This run uses the IHP SG13G2 PDK with a modified .lib file. The gates' delay, capacitance and power values were changed, so the results differ from those of the original IHP SG13G2. The other PDK files (.lef, .gds, wire RC) are unchanged.

[src/rtl/fetch_unit_if.sv]
// Fetch-stage bus bundle: instruction RAM port, redirect request and decode handshake.
// The fetch unit takes the master side.
interface fetch_unit_if;
    logic        imem_en;
    logic [29:0] imem_addr;
    logic [31:0] imem_data;
    logic        redirect_valid;
    logic [31:0] redirect_pc;
    logic        id_valid;
    logic        id_ready;
    logic [31:0] id_instr;
    logic [31:0] id_pc;
    logic        halted;

    modport master (
        output imem_en, imem_addr, id_valid, id_instr, id_pc, halted,
        input  imem_data, redirect_valid, redirect_pc, id_ready
    );

    modport slave (
        input  imem_en, imem_addr, id_valid, id_instr, id_pc, halted,
        output imem_data, redirect_valid, redirect_pc, id_ready
    );
endinterface

[src/rtl/fetch_unit.sv]
// Instruction fetch stage: owns the PC, fetches from a 1-cycle synchronous RAM, buffers
// words in a small FIFO for decode, and handles epoch-tagged redirects and halt.
module fetch_unit #(
    parameter logic [31:0] RESET_PC  = 32'h0000_0000,
    parameter int unsigned DEPTH     = 2,
    parameter logic [31:0] HALT_WORD = 32'hFFFF_FFFF
) (
    input  logic         clk,
    input  logic         rst,
    fetch_unit_if.master bus
);
    localparam int unsigned PTR_W = (DEPTH > 1) ? $clog2(DEPTH) : 1;
    localparam int unsigned CNT_W = $clog2(DEPTH + 1);
    localparam int unsigned OCC_W = CNT_W + 1;

    logic [31:0]      pc_q, pc_d;
    logic             epoch_q, epoch_d;
    logic             infl_q, infl_d;
    logic [31:0]      infl_pc_q, infl_pc_d;
    logic             infl_epoch_q, infl_epoch_d;
    logic             halt_pend_q, halt_pend_d;
    logic             halted_q, halted_d;
    logic [CNT_W-1:0] cnt_q, cnt_d;
    logic [PTR_W-1:0] rd_q, rd_d;
    logic [PTR_W-1:0] wr_q, wr_d;
    logic             id_valid_q, id_valid_d;
    logic [31:0]      id_instr_q, id_instr_d;
    logic [31:0]      id_pc_q, id_pc_d;
    logic [31:0]      mem_instr_q [DEPTH];
    logic [31:0]      mem_pc_q    [DEPTH];

    logic             redir_c, pop_c, halt_pop_c, flush_c, push_c, issue_c;
    logic [OCC_W-1:0] occ_c;
    logic [CNT_W-1:0] left_c;
    logic [PTR_W-1:0] rd_pop_c;

    function automatic logic [PTR_W-1:0] ptr_inc(input logic [PTR_W-1:0] p);
        return (p == PTR_W'(DEPTH - 1)) ? '0 : p + PTR_W'(1);
    endfunction

    // Credit rule: buffered + in-flight never exceeds DEPTH, counting this cycle's pop.
    assign redir_c    = bus.redirect_valid && !halted_q;
    assign pop_c      = id_valid_q && bus.id_ready;
    assign halt_pop_c = pop_c && (id_instr_q == HALT_WORD);
    assign flush_c    = redir_c || halt_pop_c;
    assign push_c     = infl_q && (infl_epoch_q == epoch_q) && !flush_c;
    assign occ_c      = OCC_W'(cnt_q) + OCC_W'(infl_q);
    assign issue_c    = !rst && !halt_pend_q && !halted_q && !redir_c &&
                        ((occ_c < OCC_W'(DEPTH)) || ((occ_c == OCC_W'(DEPTH)) && pop_c));
    assign left_c     = cnt_q - CNT_W'(pop_c);
    assign rd_pop_c   = pop_c ? ptr_inc(rd_q) : rd_q;

    assign bus.imem_en   = issue_c;
    assign bus.imem_addr = pc_q[31:2];
    assign bus.id_valid  = id_valid_q;
    assign bus.id_instr  = id_instr_q;
    assign bus.id_pc     = id_pc_q;
    assign bus.halted    = halted_q;

    always_comb begin
        pc_d         = pc_q;
        epoch_d      = epoch_q;
        infl_d       = issue_c;
        infl_pc_d    = pc_q;
        infl_epoch_d = epoch_q;
        halt_pend_d  = halt_pend_q;
        halted_d     = halted_q || halt_pop_c;
        cnt_d        = cnt_q;
        rd_d         = rd_q;
        wr_d         = wr_q;
        id_valid_d   = id_valid_q;
        id_instr_d   = id_instr_q;
        id_pc_d      = id_pc_q;

        if (redir_c) begin
            pc_d        = bus.redirect_pc & ~32'd3;
            epoch_d     = ~epoch_q;
            halt_pend_d = 1'b0;
        end else if (issue_c) begin
            pc_d = pc_q + 32'd4;
        end

        if (flush_c) begin
            cnt_d      = '0;
            rd_d       = '0;
            wr_d       = '0;
            id_valid_d = 1'b0;
        end else begin
            cnt_d      = left_c + CNT_W'(push_c);
            rd_d       = rd_pop_c;
            wr_d       = push_c ? ptr_inc(wr_q) : wr_q;
            id_valid_d = (cnt_d != '0);
            // Head presented next cycle: surviving entry, else the word arriving now.
            if (left_c != '0) begin
                id_instr_d = mem_instr_q[rd_pop_c];
                id_pc_d    = mem_pc_q[rd_pop_c];
            end else if (push_c) begin
                id_instr_d = bus.imem_data;
                id_pc_d    = infl_pc_q;
            end
            if (push_c && (bus.imem_data == HALT_WORD)) begin
                halt_pend_d = 1'b1;
            end
        end
    end

    always_ff @(posedge clk) begin
        if (rst) begin
            pc_q         <= RESET_PC;
            epoch_q      <= 1'b0;
            infl_q       <= 1'b0;
            infl_pc_q    <= 32'd0;
            infl_epoch_q <= 1'b0;
            halt_pend_q  <= 1'b0;
            halted_q     <= 1'b0;
            cnt_q        <= '0;
            rd_q         <= '0;
            wr_q         <= '0;
            id_valid_q   <= 1'b0;
            id_instr_q   <= 32'd0;
            id_pc_q      <= 32'd0;
        end else begin
            pc_q         <= pc_d;
            epoch_q      <= epoch_d;
            infl_q       <= infl_d;
            infl_pc_q    <= infl_pc_d;
            infl_epoch_q <= infl_epoch_d;
            halt_pend_q  <= halt_pend_d;
            halted_q     <= halted_d;
            cnt_q        <= cnt_d;
            rd_q         <= rd_d;
            wr_q         <= wr_d;
            id_valid_q   <= id_valid_d;
            id_instr_q   <= id_instr_d;
            id_pc_q      <= id_pc_d;
        end
    end

    // FIFO storage needs no reset: occupancy alone decides what is visible.
    always_ff @(posedge clk) begin
        if (push_c) begin
            mem_instr_q[wr_q] <= bus.imem_data;
            mem_pc_q[wr_q]    <= infl_pc_q;
        end
    end
endmodule

[src/flat_wrapper.sv]
// flat-port wrapper written by rule: the top's interface ports become plain ports
module fetch_unit_flat 
#(
    parameter logic [31:0] RESET_PC  = 32'h0000_0000,
    parameter int unsigned DEPTH     = 2,
    parameter logic [31:0] HALT_WORD = 32'hFFFF_FFFF
)
  (clk, rst, bus_imem_en, bus_imem_addr, bus_id_valid, bus_id_instr, bus_id_pc, bus_halted, bus_imem_data, bus_redirect_valid, bus_redirect_pc, bus_id_ready);
  fetch_unit_if bus_i ();
  input  logic clk;
  input  logic rst;
  output wire logic [$bits(bus_i.imem_en)-1:0] bus_imem_en;
  output wire logic [$bits(bus_i.imem_addr)-1:0] bus_imem_addr;
  output wire logic [$bits(bus_i.id_valid)-1:0] bus_id_valid;
  output wire logic [$bits(bus_i.id_instr)-1:0] bus_id_instr;
  output wire logic [$bits(bus_i.id_pc)-1:0] bus_id_pc;
  output wire logic [$bits(bus_i.halted)-1:0] bus_halted;
  input wire logic [$bits(bus_i.imem_data)-1:0] bus_imem_data;
  input wire logic [$bits(bus_i.redirect_valid)-1:0] bus_redirect_valid;
  input wire logic [$bits(bus_i.redirect_pc)-1:0] bus_redirect_pc;
  input wire logic [$bits(bus_i.id_ready)-1:0] bus_id_ready;
  assign bus_imem_en = bus_i.imem_en;
  assign bus_imem_addr = bus_i.imem_addr;
  assign bus_id_valid = bus_i.id_valid;
  assign bus_id_instr = bus_i.id_instr;
  assign bus_id_pc = bus_i.id_pc;
  assign bus_halted = bus_i.halted;
  assign bus_i.imem_data = bus_imem_data;
  assign bus_i.redirect_valid = bus_redirect_valid;
  assign bus_i.redirect_pc = bus_redirect_pc;
  assign bus_i.id_ready = bus_id_ready;
  fetch_unit #(.RESET_PC(RESET_PC), .DEPTH(DEPTH), .HALT_WORD(HALT_WORD)) u_core (.clk(clk), .rst(rst), .bus(bus_i));
endmodule
[config.mk]
export PLATFORM = ihp-sg13g2
export DESIGN_NAME = fetch_unit_flat
export DESIGN_NICKNAME = d
export VERILOG_FILES = /design/src/rtl/fetch_unit_if.sv /design/src/rtl/fetch_unit.sv /design/src/flat_wrapper.sv
export SDC_FILE = /design/constraint.sdc
export NUM_CORES = 1
export LEC_CHECK = 0
export ABC_AREA = 1
export BUFFER_PORTS_ARGS = -buffer_cell sg13g2_buf_2
export CORE_ASPECT_RATIO = 1.75
export CORE_UTILIZATION = 59
export CTS_BUF_LIST = sg13g2_buf_4
export DETAILED_ROUTE_END_ITERATION = 10
export GPL_TIMING_DRIVEN = 0
export LIB_FILES = /design/modified/sg13g2_stdcell_typ_1p20V_25C.lib
export PLACE_DENSITY = 0.84
export RECOVER_POWER = 25
export REMOVE_ABC_BUFFERS = 1
export SLEW_MARGIN = 20
export SYNTH_ARGS = -nofsm -noshare
export SYNTH_HDL_FRONTEND = slang
export SYNTH_SLANG_ARGS = --single-unit
[constraint.sdc]
create_clock -name clk -period 3.3 [get_ports clk]
set_clock_uncertainty 0.1 [all_clocks]
set_input_delay 0.66 -clock clk [delete_from_list [all_inputs] [get_ports clk]]
set_output_delay 0.66 -clock clk [all_outputs]
set_load 0.005 [all_outputs]
[ihp-sg13g2_excerpts/config.mk]
# Excerpt of ihp-sg13g2/config.mk
# A value set with ?= is a default, which the design's own settings replace.
export DONT_USE_CELLS += \
sg13g2_lgcp_1 \
sg13g2_sighold \
sg13g2_slgcp_1 \
sg13g2_dfrbp_2
export IO_PLACER_V ?= Metal2
export IO_PLACER_H ?= Metal3
export CORE_MARGIN ?= 17.5
export PLACE_DENSITY ?= 0.65
export MIN_ROUTING_LAYER    ?= Metal2
export MAX_ROUTING_LAYER    ?= Metal5
[ihp-sg13g2_excerpts/tech.lef]
# Excerpt of ihp-sg13g2/lef/sg13g2_tech.lef
LAYER Metal2
  TYPE ROUTING ;
  DIRECTION VERTICAL ;
  PITCH 0.48 ;
  WIDTH 0.20 ;
END Metal2
LAYER Metal3
  TYPE ROUTING ;
  DIRECTION HORIZONTAL ;
  PITCH 0.42 ;
  WIDTH 0.20 ;
END Metal3
LAYER Metal4
  TYPE ROUTING ;
  DIRECTION VERTICAL ;
  PITCH 0.48 ;
  WIDTH 0.20 ;
END Metal4
LAYER Metal5
  TYPE ROUTING ;
  DIRECTION HORIZONTAL ;
  PITCH 0.42 ;
  WIDTH 0.20 ;
END Metal5
# Excerpt of ihp-sg13g2/lef/sg13g2_stdcell.lef
SITE CoreSite
  CLASS CORE ;
  SIZE 0.48 BY 3.78 ;
END CoreSite
[ihp-sg13g2_excerpts/setRC.tcl]
# Excerpt of ihp-sg13g2/setRC.tcl
# kohm/um and pF/um, for estimates until the routed wires are extracted.
set_layer_rc -layer Metal2 -resistance 2.53519E-03 -capacitance 1.69121E-04
set_layer_rc -layer Metal3 -resistance 1.54329E-03 -capacitance 1.82832E-04
set_layer_rc -layer Metal4 -resistance 6.31424E-04 -capacitance 1.66454E-04
set_layer_rc -layer Metal5 -resistance 6.84051E-04 -capacitance 8.57431E-05
set_wire_rc -signal -resistance 2.07259E-03 -capacitance 1.73072E-04
set_wire_rc -clock -resistance 2.48603E-03 -capacitance 1.44812E-04
[ihp-sg13g2_excerpts/modified/cells.lib]
/* Modified .lib (not the original IHP SG13G2 values) */
/* An excerpt, not the whole library; the values are the modified ones that the flow read. It holds,
   for a selection of cell families, the type with the most instances after synthesis of run 1. It
   also covers part of the worst setup path after synthesis of run 1. Delay tables are given for
   some arcs of that path, cut to the rows and columns near its slews and loads. Of an arc's
   conditions, only those that set its delay on the path are kept. The other tables are samples, cut
   to their first index points. Other cells, attributes and tables are omitted. */
/* /design/modified/sg13g2_stdcell_typ_1p20V_25C.lib (modified) */
library (sg13g2_stdcell_typ_1p20V_25C) {
  delay_model : table_lookup;
  capacitive_load_unit (1,pf);
  leakage_power_unit : "1pW";
  time_unit : "1ns";
  voltage_unit : "1V";
  nom_voltage : 1.2;
  power_lut_template (POWER_7x7ds1) {
    variable_1 : input_transition_time;
    variable_2 : total_output_net_capacitance;
  }
  lu_table_template (TIMING_DELAY_7x7ds1) {
    variable_1 : input_net_transition;
    variable_2 : total_output_net_capacitance;
  }
  power_lut_template (passive_POWER_7x1ds1) {
    variable_1 : input_transition_time;
  }
  cell (sg13g2_a21oi_1) {
    area : 9.072;
    cell_leakage_power : 58.3833;
    pin (Y) {
      direction : "output";
      function : "!((A1*A2)+B1)";
      timing () {
        related_pin : "A1";
        timing_sense : negative_unate;
        timing_type : combinational;
        cell_rise (TIMING_DELAY_7x7ds1) {
          index_1 ("0.0186, 0.0966");
          index_2 ("0.001, 0.0234");
          values ( \
            "0.0661434, 0.251971", \
            "0.102433, 0.297738" \
          );
        }
      }
    }
    pin (A1) {
      direction : "input";
      capacitance : 0.00427977;
    }
    pin (A2) {
      direction : "input";
      capacitance : 0.00433028;
    }
    pin (B1) {
      direction : "input";
      capacitance : 0.00408717;
    }
  }
  cell (sg13g2_and4_2) {
    area : 16.3296;
    cell_leakage_power : 178.555;
    pin (X) {
      direction : "output";
      function : "(A*B*C*D)";
      timing () {
        related_pin : "B";
        timing_sense : positive_unate;
        timing_type : combinational;
        cell_rise (TIMING_DELAY_7x7ds1) {
          index_1 ("0.0966, 0.174");
          index_2 ("0.001, 0.0468");
          values ( \
            "0.183039, 0.280498", \
            "0.208796, 0.307357" \
          );
        }
      }
    }
    pin (A) {
      direction : "input";
      capacitance : 0.00277719;
    }
    pin (B) {
      direction : "input";
      capacitance : 0.00291632;
    }
    pin (C) {
      direction : "input";
      capacitance : 0.00291376;
    }
    pin (D) {
      direction : "input";
      capacitance : 0.00292161;
    }
  }
  cell (sg13g2_buf_1) {
    area : 7.2576;
    cell_leakage_power : 52.9522;
    pin (X) {
      direction : "output";
      function : "A";
      timing () {
        related_pin : "A";
        timing_sense : positive_unate;
        timing_type : combinational;
        cell_rise (TIMING_DELAY_7x7ds1) {
          index_1 ("0.0186, 0.0966, 0.174");
          index_2 ("0.001, 0.0234, 0.039");
          values ( \
            "0.0765394, 0.177585, 0.244692", \
            "0.12778, 0.229811, 0.297027", \
            "0.159834, 0.263, 0.330088" \
          );
        }
      }
    }
    pin (A) {
      direction : "input";
      capacitance : 0.00271607;
    }
  }
  cell (sg13g2_dfrbpq_1) {
    area : 48.9888;
    cell_leakage_power : 239.943;
    pin (Q) {
      direction : "output";
      function : "IQ";
      timing () {
        related_pin : "CLK";
        timing_sense : non_unate;
        timing_type : rising_edge;
        cell_rise (TIMING_DELAY_7x7ds1) {
          index_1 ("0.0186, 0.0966, 0.174");
          index_2 ("0.001, 0.0234");
          values ( \
            "0.273546, 0.387723", \
            "0.339295, 0.454479", \
            "0.384216, 0.499188" \
          );
        }
      }
    }
    pin (CLK) {
      direction : "input";
      capacitance : 0.00376676;
      internal_power () {
        rise_power (passive_POWER_7x1ds1) {
          index_1 ("0.0186, 0.0966");
          values ( \
            "0.0123724, 0.0119398" \
          );
        }
      }
    }
    pin (D) {
      direction : "input";
      capacitance : 0.00193068;
    }
    pin (RESET_B) {
      direction : "input";
      capacitance : 0.00691786;
    }
    ff (IQ,IQN) {
      clear : "RESET_B'";
      clocked_on : "CLK";
      next_state : "D";
    }
  }
  cell (sg13g2_inv_1) {
    area : 5.4432;
    cell_leakage_power : 39.692;
    pin (Y) {
      direction : "output";
      function : "!(A)";
    }
    pin (A) {
      direction : "input";
      capacitance : 0.00384238;
    }
  }
  cell (sg13g2_inv_2) {
    area : 7.2576;
    pin (Y) {
      direction : "output";
      function : "!(A)";
      timing () {
        related_pin : "A";
        timing_sense : negative_unate;
        timing_type : combinational;
        cell_rise (TIMING_DELAY_7x7ds1) {
          index_1 ("0.174, 0.3294");
          index_2 ("0.001, 0.0468");
          values ( \
            "0.0392602, 0.1521", \
            "0.0479506, 0.201483" \
          );
        }
      }
    }
    pin (A) {
      direction : "input";
      capacitance : 0.00760434;
    }
  }
  cell (sg13g2_mux2_1) {
    area : 18.144;
    cell_leakage_power : 125.633;
    pin (X) {
      direction : "output";
      function : "(!S*A0)+(S*A1)";
      timing () {
        related_pin : "A0";
        timing_sense : positive_unate;
        timing_type : combinational;
        cell_rise (TIMING_DELAY_7x7ds1) {
          index_1 ("0.0186, 0.0966, 0.174");
          index_2 ("0.001, 0.0234, 0.039");
          values ( \
            "0.0800954, 0.151691, 0.196694", \
            "0.1161, 0.188033, 0.233133", \
            "0.1406, 0.213439, 0.258684" \
          );
        }
      }
    }
    pin (A0) {
      direction : "input";
      capacitance : 0.00350349;
    }
    pin (A1) {
      direction : "input";
      capacitance : 0.00363461;
    }
    pin (S) {
      direction : "input";
      capacitance : 0.00636339;
    }
  }
  cell (sg13g2_nand2_1) {
    area : 7.2576;
    cell_leakage_power : 36.5605;
    pin (Y) {
      direction : "output";
      function : "!(A*B)";
      internal_power () {
        related_pin : "B";
        rise_power (POWER_7x7ds1) {
          index_1 ("0.0186, 0.0966, 0.174");
          index_2 ("0.001, 0.0234");
          values ( \
            "0.00168797, 0.00181564", \
            "0.00155596, 0.00169785", \
            "0.00165664, 0.00164448" \
          );
        }
      }
    }
    pin (A) {
      direction : "input";
      capacitance : 0.00271277;
    }
    pin (B) {
      direction : "input";
      capacitance : 0.00279943;
    }
  }
  cell (sg13g2_nand2_2) {
    area : 10.8864;
    pin (Y) {
      direction : "output";
      function : "!(A*B)";
      timing () {
        related_pin : "A";
        timing_sense : negative_unate;
        timing_type : combinational;
        cell_rise (TIMING_DELAY_7x7ds1) {
          index_1 ("0.0186, 0.0966, 0.174");
          index_2 ("0.001, 0.0468, 0.078");
          values ( \
            "0.0261693, 0.110967, 0.166484", \
            "0.049884, 0.165571, 0.223014", \
            "0.0613425, 0.208593, 0.272836" \
          );
        }
      }
    }
    pin (A) {
      direction : "input";
      capacitance : 0.00525612;
    }
    pin (B) {
      direction : "input";
      capacitance : 0.00537034;
    }
  }
  cell (sg13g2_nor2_1) {
    area : 7.2576;
    cell_leakage_power : 53.9003;
    pin (Y) {
      direction : "output";
      function : "!(A+B)";
      timing () {
        related_pin : "A";
        timing_sense : negative_unate;
        timing_type : combinational;
        cell_rise (TIMING_DELAY_7x7ds1) {
          index_1 ("0.0186, 0.0966");
          index_2 ("0.001, 0.0234, 0.039");
          values ( \
            "0.0750867, 0.309521, 0.470226", \
            "0.117443, 0.365232, 0.526477" \
          );
        }
      }
    }
    pin (A) {
      direction : "input";
      capacitance : 0.00407451;
    }
    pin (B) {
      direction : "input";
      capacitance : 0.00391154;
    }
  }
  cell (sg13g2_o21ai_1) {
    area : 9.072;
    cell_leakage_power : 107.644;
    pin (Y) {
      direction : "output";
      function : "!((A1+A2)*B1)";
      timing () {
        related_pin : "A1";
        timing_sense : negative_unate;
        timing_type : combinational;
        cell_rise (TIMING_DELAY_7x7ds1) {
          index_1 ("0.0186, 0.0966");
          index_2 ("0.001, 0.0234, 0.039");
          values ( \
            "0.112294, 0.375693, 0.556053", \
            "0.160185, 0.430134, 0.610969" \
          );
        }
      }
      internal_power () {
        related_pin : "B1";
        rise_power (POWER_7x7ds1) {
          index_1 ("0.0186, 0.0966, 0.174");
          index_2 ("0.001, 0.0234");
          values ( \
            "0.00186423, 0.00242956", \
            "0.00169541, 0.00216974", \
            "0.00185863, 0.00201051" \
          );
        }
      }
    }
    pin (A1) {
      direction : "input";
      capacitance : 0.0032704;
    }
    pin (A2) {
      direction : "input";
      capacitance : 0.00324038;
    }
    pin (B1) {
      direction : "input";
      capacitance : 0.00311334;
    }
  }
  cell (sg13g2_or2_2) {
    area : 10.8864;
    cell_leakage_power : 129.452;
    pin (X) {
      direction : "output";
      function : "(A+B)";
      timing () {
        related_pin : "A";
        timing_sense : positive_unate;
        timing_type : combinational;
        cell_rise (TIMING_DELAY_7x7ds1) {
          index_1 ("0.0186, 0.0966, 0.174");
          index_2 ("0.001, 0.0468, 0.078");
          values ( \
            "0.0965372, 0.200371, 0.263669", \
            "0.156777, 0.261725, 0.324999", \
            "0.197928, 0.305983, 0.369153" \
          );
        }
      }
    }
    pin (A) {
      direction : "input";
      capacitance : 0.00248065;
    }
    pin (B) {
      direction : "input";
      capacitance : 0.00230647;
    }
  }
  cell (sg13g2_tiehi) {
    area : 7.2576;
    cell_leakage_power : 48.7755;
    pin (L_HI) {
      direction : "output";
      function : "1";
    }
  }
  cell (sg13g2_xor2_1) {
    area : 14.5152;
    cell_leakage_power : 94.2567;
    pin (X) {
      direction : "output";
      function : "(A^B)";
      timing () {
        related_pin : "B";
        timing_sense : positive_unate;
        timing_type : combinational;
        when : "!A";
        cell_fall (TIMING_DELAY_7x7ds1) {
          index_1 ("0.0186, 0.0966");
          index_2 ("0.001, 0.0234");
          values ( \
            "0.107683, 0.188695", \
            "0.149197, 0.23213" \
          );
        }
      }
    }
    pin (A) {
      direction : "input";
      capacitance : 0.00654961;
    }
    pin (B) {
      direction : "input";
      capacitance : 0.0058546;
    }
  }
}
The following results are with the modified .lib, not the original.
# == Word level (Yosys, flattened, before mapping) ==
# Memory sizes are Yosys's and may differ from the RTL's.
# Cells that the tools add are included.
# classes
addsub,6
magnitude_cmp,1
n_eq_ne,4
muxes,14
bitwise,2
reduce_logical,26
# op_table
operator,n
32-bit 2-to-1 mux,6
"32-bit equality test, second input constant",2
"32-bit by 3-bit adder with 32-bit output, second input constant",1
1-bit logical AND,11
1-bit 2-to-1 mux,8
2-bit nonzero test,4
1-bit logical NOT,5
2-bit OR reduction,2
2-bit by 1-bit adder with 3-bit output,1
"3-bit by 2-bit equality test with 1-bit output, second input constant",1
1-bit logical OR,3
"3-bit by 2-bit less-than comparator with 1-bit output, second input constant",1
"1-bit adder, second input constant",2
2-bit by 1-bit adder with 2-bit output,1
1-bit inverter,2
2-bit AND reduction,1
2-bit by 1-bit subtractor with 2-bit output,1
1-bit equality test,1
# word_totals
reg_bits,138
mem_bits_rw,128
input_bits,68
output_inout_bits,97
word_cells,69
n_memories,2
# memory_table
name,words,width,rd,rd_ports_with_merged_regs,wr,line_no,rtl
u_core.mem_instr_q,2,32,1,0,1,fetch_unit.sv:29,logic [31:0] mem_instr_q [DEPTH];
u_core.mem_pc_q,2,32,1,0,1,fetch_unit.sv:30,logic [31:0] mem_pc_q [DEPTH];

# == Depth between registers and ports, before layout ==
# Gate-level depths: netlist of run 1.
# logic_depth
ltp_word,8
mapped_depth,20
mapped_depth_nobuf,19

# == Least setup slack after synthesis of run 1 ==
# Ideal clock, no wire load.
# synth_path
path_kind,register to register
from,"reg u_core.pc_q[3], in the netlist u_core.infl_pc_d[3]"
to,"reg u_core.pc_q[30], in the netlist u_core.infl_pc_d[30]"
setup_ps,212
t_arrival_ps,2621
required_ps,2988
slack_ps,368
stages_incl_launch_ff,19
n_path_buf,0
period_less_slack_ps,2932
path_cell_list,dfrbpq_1 > and4_2 > nand4_1 > inv_2 > nand4_1 > inv_2 > nand4_1 > inv_2 > nand4_1 > inv_2 > nand4_1 > inv_2 > nand4_1 > inv_2 > nand2_2 > xor2_1 > nand2_2 > nand2_2 > nand2_2
# synth_between
elab_chain_len,3
# synth_rtl
element,line_no,rtl
from (decl),fetch_unit.sv:16,"logic [31:0] pc_q, pc_d;"
from (signal assigned),fetch_unit.sv:123,pc_q <= pc_d;
32-bit by 3-bit adder with 32-bit output,fetch_unit.sv:80,pc_d = pc_q + 32'd4;
32-bit 2-to-1 mux,fetch_unit.sv:79,end else if (issue_c) begin
32-bit 2-to-1 mux,fetch_unit.sv:75,if (redir_c) begin
# Every way passes these cells. The select of a mux whose other input is x is not followed.
# A chain may end at the register's enable or synchronous reset.

# == Worst setup path after layout of run 1 ==
# layout_path
from,"reg u_core.pc_q[8], in the netlist u_core.infl_pc_d[8]"
to,"reg u_core.pc_q[27], in the netlist u_core.infl_pc_d[27]"
# Same word-level chain as after synthesis.

# == The excerpt's cells in the synthesized netlist of run 1 ==
# synth_cells_by_type
cell,n,area_um2
o21ai_1,290,2630.9
nand2_1,281,2039.4
dfrbpq_1,256,12541.1
inv_1,146,794.7
buf_1,83,602.4
a21oi_1,65,589.7
mux2_1,62,1124.9
xor2_1,16,232.2
nor2_1,11,79.8
inv_2,6,43.5
nand2_2,5,54.4
and4_2,1,16.3
or2_2,1,10.9
tiehi,1,7.3
other types (13),98,1068.6
total,1322,21836.3

# == Worst setup path after synthesis of run 1, arc by arc ==
# Ideal clock, no wire load.
# synth_path_start
path_kind,register to register
launch_clock_arrival_ns,0.0000
# synth_arcs
cell,arc,edges,input_slew_ns,load_cap_pF,cell_delay_ns,out_arrival_ns
dfrbpq_1,CLK -> Q,rise -> rise,0.0000,0.0216,0.3627,0.3627
and4_2,B -> X,rise -> rise,0.1684,0.0078,0.2216,0.5843
nand4_1,A -> Y,rise -> fall,0.0522,0.0132,0.2148,0.7992
inv_2,A -> Y,fall -> rise,0.2405,0.0055,0.0557,0.8549
nand4_1,A -> Y,rise -> fall,0.0495,0.0132,0.2135,1.0684
inv_2,A -> Y,fall -> rise,0.2444,0.0055,0.0560,1.1244
nand4_1,A -> Y,rise -> fall,0.0499,0.0132,0.2139,1.3383
inv_2,A -> Y,fall -> rise,0.2446,0.0082,0.0639,1.4022
nand4_1,A -> Y,rise -> fall,0.0558,0.0132,0.2166,1.6188
inv_2,A -> Y,fall -> rise,0.2416,0.0055,0.0558,1.6746
nand4_1,A -> Y,rise -> fall,0.0496,0.0132,0.2136,1.8882
inv_2,A -> Y,fall -> rise,0.2444,0.0055,0.0560,1.9443
nand4_1,A -> Y,rise -> fall,0.0499,0.0128,0.2096,2.1538
inv_2,A -> Y,fall -> rise,0.2394,0.0134,0.0782,2.2320
nand2_2,A -> Y,rise -> fall,0.0662,0.0084,0.0754,2.3074
xor2_1,B -> X,fall -> fall,0.0934,0.0052,0.1629,2.4703
nand2_2,A -> Y,fall -> rise,0.0882,0.0053,0.0580,2.5283
nand2_2,A -> Y,rise -> fall,0.0448,0.0052,0.0570,2.5853
nand2_2,A -> Y,fall -> rise,0.0422,0.0019,0.0352,2.6206
# synth_path_end
t_arrival_ns,2.6206
required_ns,2.9881
slack_ns,0.3675

The following results are with the modified .lib, not the original.
==> results.txt, run 1 <==
failing checks: setup timing
post-route cell area: 0.02707 mm²
mux share of post-synthesis cell area: 5.152%
prevailing post-synth register cell: dfrbpq_1
Rows: 66
register area share after synthesis: 57.43%
pre-CTS setup slack: -2167 ps
Leakage: 512.1 nW
Die Ht: 289.5 µm
Final Setup Violations: 8
CTS tree: done
CP Max Fanout: 5
total congestion overflow: 0
max-slew violations: 0
synthesis-stage register bit count: 256
GPL Wtd Cong: 0.5569
hold path cells: 4
Worst-Margin Slew: 634.3 ps
Mapped Area: 0.02184 mm²
Core Region: 0.03616 mm²
startpoint types: register
initial antenna violation count: 0
TritonCTS Buffers: 48
die area: 0.05223 mm²
worst min-delay path class: in2reg
antenna cells: 0
initial DRC count: 732
Hold-fix buffers, CTS: 0
via count: 10580
cells on worst reg2reg path: 20
Synth area leader: dfrbpq_1
clock-pin slew on the worst setup and hold paths: 80 ps
largest family of logic cells by synthesized area: compound AO/OA/AOI/OAI gates
critical path class: reg2reg
clk sinks: 256
top cells by area, synth: dfrbpq_1 57%, o21ai_1 12%, nand2_1 9.3%, mux2_1 5.2%, inv_1 3.6%
worst setup margin: -97.62 ps
critical path arrival: 3780 ps
delay of the slowest cell on the worst path: 500 ps
Synth Area per Inst: 16.52 µm²
period utilization: 103.0%
leading cell type in the layout, fill and taps excluded: o21ai_1
area fraction of the dominant cell type after synthesis: 57.43%
Setup TNS: -273.6 ps
FMAX: 0.2943 GHz
Cell variety after synth: 27
first-pass GRT wire length: 69000 µm
I/O pins: 165
vias in the first global route: 10410
Peak supply drop: 2.976 mV
share of layout cells above drive strength 1: 16.69%
Final HPWL DP: 33810 µm
post-synthesis xor/xnor area fraction: 1.529%
post-route ant nets: 0
RSZ-0062 raised after global routing: true
hold slack final: 232.5 ps
input/output buffers: 160
outcome: finished with violations
Min Clock Period, post-route: 3398 ps
fillers: 1570
starting density of the core: 60.38%
Vias/cell: 5.588
GRT Overall Usage: 11.12%
Compound-Gate Fraction of Synth Area: 15.91%
Pwr per Cell Area: 271.2 mW/mm²
simple-gate share of the synthesized area: 13.16%
Yosys warning total: 1
most frequent CP cell: nand4_1
worst-path cell with the longest stage delay: dfrbpq_1
CTS H-Tree Depth: 3
DIE WIDTH: 180.4 µm
DR DRC count: 0
max-cap viol count: 0
DP Area: 0.02548 mm²
routed length per instance: 23.69 µm
P&R area growth vs syn: 23.95%
setup slack, reg-to-reg: -100 ps
clk buf depth: 3
Relative slew margins: 74.70%
max-fanout violation count: 0
Well-Tap Cells: 0
Critical Path RT: 3680 ps
worst skew pair latency: 670 ps
Pre-antenna DRT Iters: 5
final WL: 44850 µm
Synth Instances: 1322
Final Hold Viols: 0
commonest non-fill, non-tap cells in the layout: 290 x o21ai_1, 271 x nand2_1, 256 x tiehi
nets: 1942
Worst Setup End Kind: register
clock root cell: buf_4
crit-path cells: nand4_1 > buf_1 > inv_2 > nand4_1 > inv_2 > nand4_1 > inv_2 > nand4_1 > inv_2 > nand4_1 > inv_2 > nand4_1 > buf_4 > inv_4 > nand2_2 > buf_1 > nand3_1 > nand3_1 > nand2_1 > inv_1
largest net degree at the start of global routing: 9
## worst paths after layout
kind                             from              endpoint
setup / recovery  u_core.infl_pc_d[8]  u_core.infl_pc_d[27]
hold reg to reg   u_core.infl_pc_d[2]   u_core.infl_pc_q[2]
setup reg to reg  u_core.infl_pc_d[8]  u_core.infl_pc_d[27]
hold / removal     bus_redirect_pc[5]   u_core.infl_pc_d[5]
## worst max-delay path, delay by kind of cell (launching register included)
family | cells | cell delay [ps]
buf+inv | 10 | 960
flops | 1 | 500
simple gates | 10 | 1670
## cells by family (layout without fill, tap and decap cells)
| group | after synthesis | after routing |
|---|---|---|
| AO/OA/AOI/OAI | 375 | 375 |
| XOR/XNOR | 23 | 23 |
| buffers and inverters | 238 | 553 |
| flip-flops | 256 | 256 |
| multiplexers | 62 | 62 |
| other | 2 | 258 |
| AND/OR/NAND/NOR | 366 | 366 |
## where the power goes
group | switching (mW) | internal, mW
clock network | 0.854 | 0.652
registers | 0.113 | 5.04
logic | 0.387 | 0.293
total | 1.35 | 5.98
## registers in the layout (all words and copies together) (netlist names)
signal,flops
u_core.infl_epoch_q,1
u_core.infl_pc_q,30
u_core.wr_q,1
u_core.bus.halted,1
u_core.cnt_q,2
u_core.mem_instr_q,64
u_core.epoch_q,1
u_core.bus.id_valid,1
u_core.halt_pend_q,1
u_core.mem_pc_q,60
u_core.infl_q,1
u_core.infl_pc_d,30
u_core.rd_q,1
u_core.bus.id_instr,32
u_core.bus.id_pc,30
## metal layers
| layer | vias to the layer above | GRT usage [%] | routed length (µm) |
|---|---|---|---|
| Metal1 | 5434 | - | - |
| Metal4 | 2 | 0.4173 | 2201 |
| Metal3 | 326 | 16.14 | 18860 |
| Metal5 | - | 0 | 16 |
| Metal2 | 4817 | 29.50 | 23770 |
## cell usage after synthesis, drive strengths merged (7+ instances only)
master	instances
mux2	62
a21oi	65
xor2	16
dfrbpq	256
nand3	18
nand2	286
nor2	11
inv	152
o21ai	290
buf	86
xnor2	7
nand2b	11
nand4	32
a21o	18
## what timing repair did
action	in CTS	in global routing
gates cloned	0	0
resized for setup	70	54
pin swaps	4	13
endpoints found under the hold margin	0	0
setup buffers	31	17
setup endpoints to repair	215	188
## area by class of cell
cell class / count / area [µm²] / area share [%]
sequential: 256 / 12550 / 46.38
tie: 258 / 1872 / 6.918
timing repair buffer: 332 / 3101 / 11.46
clock inverter: 20 / 121.6 / 0.4492
inverter: 152 / 845.5 / 3.124
multi-input combinational: 826 / 7862 / 29.05
clock buffer: 49 / 711.2 / 2.628
## through the flow
| stage | utilization (%) | instances | total power [mW] |
|---|---|---|---|
| 5_1_grt | 74.84 | 1893 | 7.540 |
| 3_3_place_gp | 67.78 | 1652 | 5.930 |
| 2_1_floorplan | - | 1492 | 5.689 |
| 6_report | 74.84 | 1893 | 7.339 |
| 4_1_cts | 73.84 | 1882 | 7.307 |
| 3_5_place_dp | 70.44 | 1785 | 5.897 |
Power figures use the tool's default switching activity.
==> run 2: changes to the inputs <==
- MAX_ROUTING_LAYER: not set -> Metal4
The following results are with the modified .lib, not the original.
==> results.txt, run 2 (synthesized netlist as in run 1, its figures left out) <==
Vias/cell: 5.616 (+0.49%)
CTS tree: done
Well-Tap Cells: 0 (unchanged)
worst skew pair latency: 670 ps (about the same)
CTS H-Tree Depth: 3 (unchanged)
initial antenna violation count: 0 (unchanged)
Metal4 Usage GRT: 0.4344% (+0.017 points)
wire length on Metal4: 2105 µm (-4.4%)
Leakage: 512.2 nW (about the same)
Pre-antenna DRT Iters: 5 (unchanged)
total power: 7.339 mW (about the same)
leading cell type in the layout, fill and taps excluded: o21ai_1
starting density of the core: 60.38% (unchanged)
final WL: 44880 µm (about the same)
max FFs per register: 64 (unchanged)
clock-pin slew on the worst setup and hold paths: 90 ps (about the same)
P_sw: 1.355 mW (about the same)
antenna cells: 0 (unchanged)
max-cap viol count: 0 (unchanged)
hold slack final: 232.7 ps (+0.2170 ps)
CP Max Fanout: 5 (unchanged)
Metal2 Usage GRT: 29.48% (about the same)
nets: 1942 (unchanged)
post-route ant nets: 0 (unchanged)
TritonCTS Buffers: 48 (unchanged)
FMAX: 0.2938 GHz (-0.17%)
Rows: 66 (unchanged)
worst setup margin: -103.5 ps (-5.906 ps)
Gate power share: 9.3% (about the same)
input/output buffers: 160 (unchanged)
Reg with most FFs: u_core.mem_instr_q
DIE WIDTH: 180.4 µm (unchanged)
GPL Wtd Cong: 0.6956 (+25%)
critical path class: reg2reg
total congestion overflow: 0 (unchanged)
max-fanout violation count: 0 (unchanged)
Final Setup Violations: 9 (+1)
largest net degree at the start of global routing: 9 (unchanged)
outcome: finished with violations
Critical Path RT: 3680 ps (about the same)
Internal: 5.984 mW (about the same)
Peak supply drop: 2.963 mV (-0.43%)
max-slew violations: 0 (unchanged)
DR DRC count: 0 (unchanged)
critical path arrival: 3780 ps (about the same)
Sw Share: 18.46% (about the same)
wire length on Metal2: 23930 µm (+0.68%)
clk sinks: 256 (unchanged)
placed cells: 1785 (unchanged)
period utilization: 103.1% (+0.18 points)
Post-Layout Cell Count: 1893 (unchanged)
Worst Setup End Kind: register
Die Ht: 289.5 µm (unchanged)
P&R area growth vs syn: 23.97% (about the same)
post-route cell area: 0.02707 mm² (about the same)
Min Clock Period, post-route: 3404 ps (+5.906 ps)
commonest non-fill, non-tap cells in the layout: 290 x o21ai_1, 271 x nand2_1, 256 x tiehi
via count: 10630 (+0.49%)
initial DRC count: 740 (+1.1%)
clock root cell: buf_4
sequential share of power: 70.2% (about the same)
DP Area: 0.02548 mm² (unchanged)
Hold-fix buffers, CTS: 0 (unchanged)
Relative slew margins: 73.25% (-1.5 points)
RSZ-0062 raised after global routing: true
pre-CTS setup slack: -2167 ps (unchanged)
Metal3 GRT Util: 16.14% (about the same)
Setup TNS: -336.7 ps (-63.05 ps)
GRT Overall Usage: 15.42% (+4.3 points)
Pwr per Cell Area: 271.1 mW/mm² (about the same)
fillers: 1567 (-0.19%)
first-pass GRT wire length: 69200 µm (+0.28%)
I/O pins: 165 (unchanged)
die area: 0.05223 mm² (unchanged)
hold path cells: 3 (-1)
Final HPWL DP: 33810 µm (unchanged)
routed length per instance: 23.71 µm (about the same)
startpoint types: register
vias in the first global route: 10500 (+0.87%)
Core Region: 0.03616 mm² (unchanged)
clk buf depth: 3 (unchanged)
Clock power frac: 20.5% (about the same)
worst min-delay path class: in2reg
Layout Utilization: 74.85% (about the same)
share of layout cells above drive strength 1: 16.69% (unchanged)
busiest grt layer: Metal2
Final Hold Viols: 0 (unchanged)
failing checks: setup timing
routed wl Metal3: 18840 µm (-0.12%)
Worst-Margin Slew: 670.7 ps (+36.40 ps)
cells on worst reg2reg path: 20 (unchanged)
-- run 2: cell count changes in the layout (fill, tap and decap cells not counted) --
cell / delta
buf_2: -1
buf_4: +1
-- run 2: power by group through the flow --
| stage | Clock, mW | Sequential, mW | Combinational [mW] |
|---|---|---|---|
| 6_report | 1.51 | 5.15 | 0.681 |
| 5_1_grt | 1.63 | 5.16 | 0.756 |
| 4_1_cts | 1.51 | 5.15 | 0.649 |
| 3_5_place_dp | 0 | 5.27 | 0.630 |
| 3_3_place_gp | 0 | 5.26 | 0.667 |
| 2_1_floorplan | 0 | 5.24 | 0.449 |
-- run 2: routing by layer --
layer,part of all wire (%),vias up
Metal2,53,4860
Metal1,-,5444
Metal3,42,327
Metal5,0,-
Metal4,4.7,0
-- run 2: path summary, 6_finish.rpt --
path / startpoint / endpoint / slack (ps)
min: bus_imem_data[27] / u_core.mem_instr_q[1][27] / 230
max reg2reg: u_core.infl_pc_d[8] / u_core.infl_pc_d[27] / -100
min reg2reg: u_core.epoch_q / u_core.infl_epoch_q / 430
max: u_core.infl_pc_d[8] / u_core.infl_pc_d[27] / -100
-- run 2: layout make-up --
type                            count  area, µm²  area share, %
Tie cell                          258       1872          6.917
Clock inverter                     20      121.6         0.4491
Clock buffer                       49      711.2          2.627
Inverter                          152      845.5          3.123
Sequential cell                   256      12550          46.37
Multi-Input combinational cell    826       7862          29.04
Timing Repair Buffer              332       3106          11.47
-- run 2: worst max-delay path, stage by stage, from the launching register on --
cell and delay, ps:
dfrbpq_1 500, nand4_1 320, buf_1 210, inv_2 40, nand4_1 230, inv_2 60, nand4_1 220, inv_2 70
nand4_1 210, inv_2 70, nand4_1 250, inv_2 60, nand4_1 130, buf_4 210, inv_4 40, nand2_2 70
buf_1 150, nand3_1 60, nand3_1 100, nand2_1 70, inv_1 40
-- run 2: timing repair --
action | CTS | global route
setup buffers | 31 | 17
setup endpoints to repair | 215 | 188
resized for setup | 70 | 55
pin swaps | 4 | 13
==> run 3: changes to the inputs <==
- CORE_ASPECT_RATIO: 1.75 -> 0.9
The following results are with the modified .lib, not the original.
==> results.txt, run 3 (synthesized netlist as in run 1, its figures left out) <==
outcome: finished with violations
failing checks: setup timing
I/O pins: 165 (unchanged)
Worst-Margin Slew: 702.6 ps (+31.92 ps)
Rows: 47 (-29%)
clock root cell: buf_4
starting density of the core: 60.82% (+0.44 points)
pre-CTS setup slack: -1494 ps (+673.8 ps)
cells on worst reg2reg path: 19 (-5.0%)
Crit. Startpoint: u_core.infl_pc_d[5]
routed length per instance: 24.09 µm (+1.6%)
leading cell type in the layout, fill and taps excluded: o21ai_1
Crit path max-delay family: simple AND/OR/NAND/NOR gates
vias in the first global route: 10600 (+0.94%)
crit path capture: u_core.infl_pc_d[24]
Leakage: 490.0 nW (-4.3%)
worst-path cell with the longest stage delay: dfrbpq_2
GPL Wtd Cong: 0.6838 (-1.7%)
setup slack, reg-to-reg: -80 ps (+30 ps)
reg-to-reg critical path startpoint: u_core.infl_pc_d[5]
max-fanout violation count: 0 (unchanged)
Pwr per Cell Area: 274.1 mW/mm² (+1.1%)
initial DRC count: 548 (-26%)
critical path arrival: 3770 ps (about the same)
FMAX: 0.2961 GHz (+0.79%)
Worst R2R End: u_core.infl_pc_d[24]
input/output buffers: 160 (unchanged)
delay of the slowest cell on the worst path: 410 ps (-90 ps)
post-route ant nets: 0 (unchanged)
Well-Tap Cells: 0 (unchanged)
die area: 0.05172 mm² (-0.98%)
startpoint types: register
Core Region: 0.03590 mm² (-0.73%)
clk buf depth: 3 (unchanged)
final WL: 46060 µm (+2.6%)
post-route cell area: 0.02719 mm² (+0.44%)
Peak supply drop: 5.932 mV (+100%)
Hold-fix buffers, CTS: 0 (unchanged)
worst setup margin: -76.92 ps (+26.60 ps)
Metal2 Usage GRT: 28.21% (-1.3 points)
busiest grt layer: Metal2
period utilization: 102.3% (-0.81 points)
Critical Path RT: 3690 ps (about the same)
fillers: 1554 (-0.83%)
Die Ht: 217.5 µm (-25%)
CP Max Fanout: 5 (unchanged)
Min Clock Period, post-route: 3377 ps (-26.60 ps)
CTS tree: done
Worst Setup End Kind: register
DR DRC count: 0 (unchanged)
GRT Overall Usage: 15.59% (+0.17 points)
max-cap viol count: 0 (unchanged)
Vias/cell: 5.523 (-1.7%)
instance count on the critical path: 19 (-5.0%)
largest net degree at the start of global routing: 9 (unchanged)
Final Hold Viols: 0 (unchanged)
first-pass GRT wire length: 70320 µm (+1.6%)
CTS H-Tree Depth: 3 (unchanged)
commonest non-fill, non-tap cells in the layout: 290 x o21ai_1, 271 x nand2_1, 256 x tiehi
worst path buffer plus inverter count: 7 (-3)
antenna cells: 0 (unchanged)
nets: 1960 (+0.93%)
worst min-delay path class: in2reg
max-slew violations: 0 (unchanged)
DP Area: 0.02548 mm² (about the same)
TritonCTS Buffers: 52 (+8.3%)
Final Setup Violations: 6 (-3)
Final HPWL DP: 34990 µm (+3.5%)
register area: 0.01255 mm² (about the same)
Relative slew margins: 71.98% (-1.3 points)
Reg with most FFs: u_core.mem_instr_q
total power: 7.453 mW (+1.6%)
crit-path cells: and4_2 > nand4_1 > buf_4 > inv_2 > nand4_1 > inv_2 > nand4_1 > inv_2 > nand4_1 > inv_2 > nand4_1 > inv_2 > buf_1 > nand2_2 > o21ai_1 > nand2_1 > nand2_1 > nand3_1 > nand2_1
critical path class: reg2reg
hold slack final: 202.3 ps (-30.41 ps)
via count: 10560 (-0.67%)
clk sinks: 256 (unchanged)
max FFs per register: 64 (unchanged)
initial antenna violation count: 0 (unchanged)
RSZ-0062 raised after global routing: true
share of layout cells above drive strength 1: 15.85% (-0.85 points)
clock-pin slew on the worst setup and hold paths: 90 ps (about the same)
Pre-antenna DRT Iters: 5 (unchanged)
Metal4 Usage GRT: 0.1592% (-0.28 points)
DIE WIDTH: 237.8 µm (+32%)
P&R area growth vs syn: 24.51%
total congestion overflow: 0 (unchanged)
area of the multi-input gates: 0.007865 mm² (about the same)
Metal3 GRT Util: 17.76% (+1.6 points)
worst skew pair latency: 690 ps (+20 ps)
-- run 3: cell types whose count changed in the layout (fill, tap and decap cells not counted), sizes merged --
cell  change
buf      +22
inv       -3
-- run 3: report_power, final --
group / internal [mW] / switching, mW
combinational: 0.290 / 0.387
clock: 0.746 / 0.870
sequential: 5.05 / 0.115
-- run 3: per-layer routing --
metal	wire length, µm	vias up
Metal1	-	5464
Metal2	24510	4798
Metal3	19780	298
Metal4	1765	0
Metal5	0	-
-- run 3: worst reg2reg max path: cells and delay by family, from the launching register on --
kind / cells / stage delay (ps)
simple gates: 11 / 1740
buf+inv: 7 / 690
flops: 1 / 410
compound gates: 1 / 240
-- run 3: through the flow --
step	cells	util, %	TNS (ps)
after floorplan	1492	-	-504540
after global placement	1652	68.27	-1028340
after detailed placement	1786	70.98	-144640
after CTS	1882	74.43	-77.84
after global routing	1912	75.73	-3646
final	1912	75.73	-243.3
-- run 3: worst min-delay path by stage --
stage / from / end / depth (start not counted)
after detailed placement: u_core.epoch_q / u_core.infl_epoch_q / 2
after floorplan: u_core.epoch_q / u_core.infl_epoch_q / 2
after global routing: bus_redirect_pc[5] / u_core.infl_pc_d[5] / 4
after CTS: bus_imem_data[14] / u_core.mem_instr_q[1][14] / 3
final: bus_imem_data[14] / u_core.mem_instr_q[1][14] / 3
after global placement: u_core.epoch_q / u_core.infl_epoch_q / 2
-- run 3: layout make-up --
class                      count  area share (%)
sequential                   256           46.16
multi-input combinational    826           28.93
timing repair buffer         346           11.52
tie                          258           6.887
inverter                     152           3.103
clock buffer                  57           3.043
clock inverter                17          0.3537
-- run 3: what timing repair did --
item                       in CTS  in global routing
pin swaps                       1                 10
setup buffers                  27                 34
setup endpoints to repair     205                180
hold endpoints to repair        0                  0
gates resized for setup        47                 74
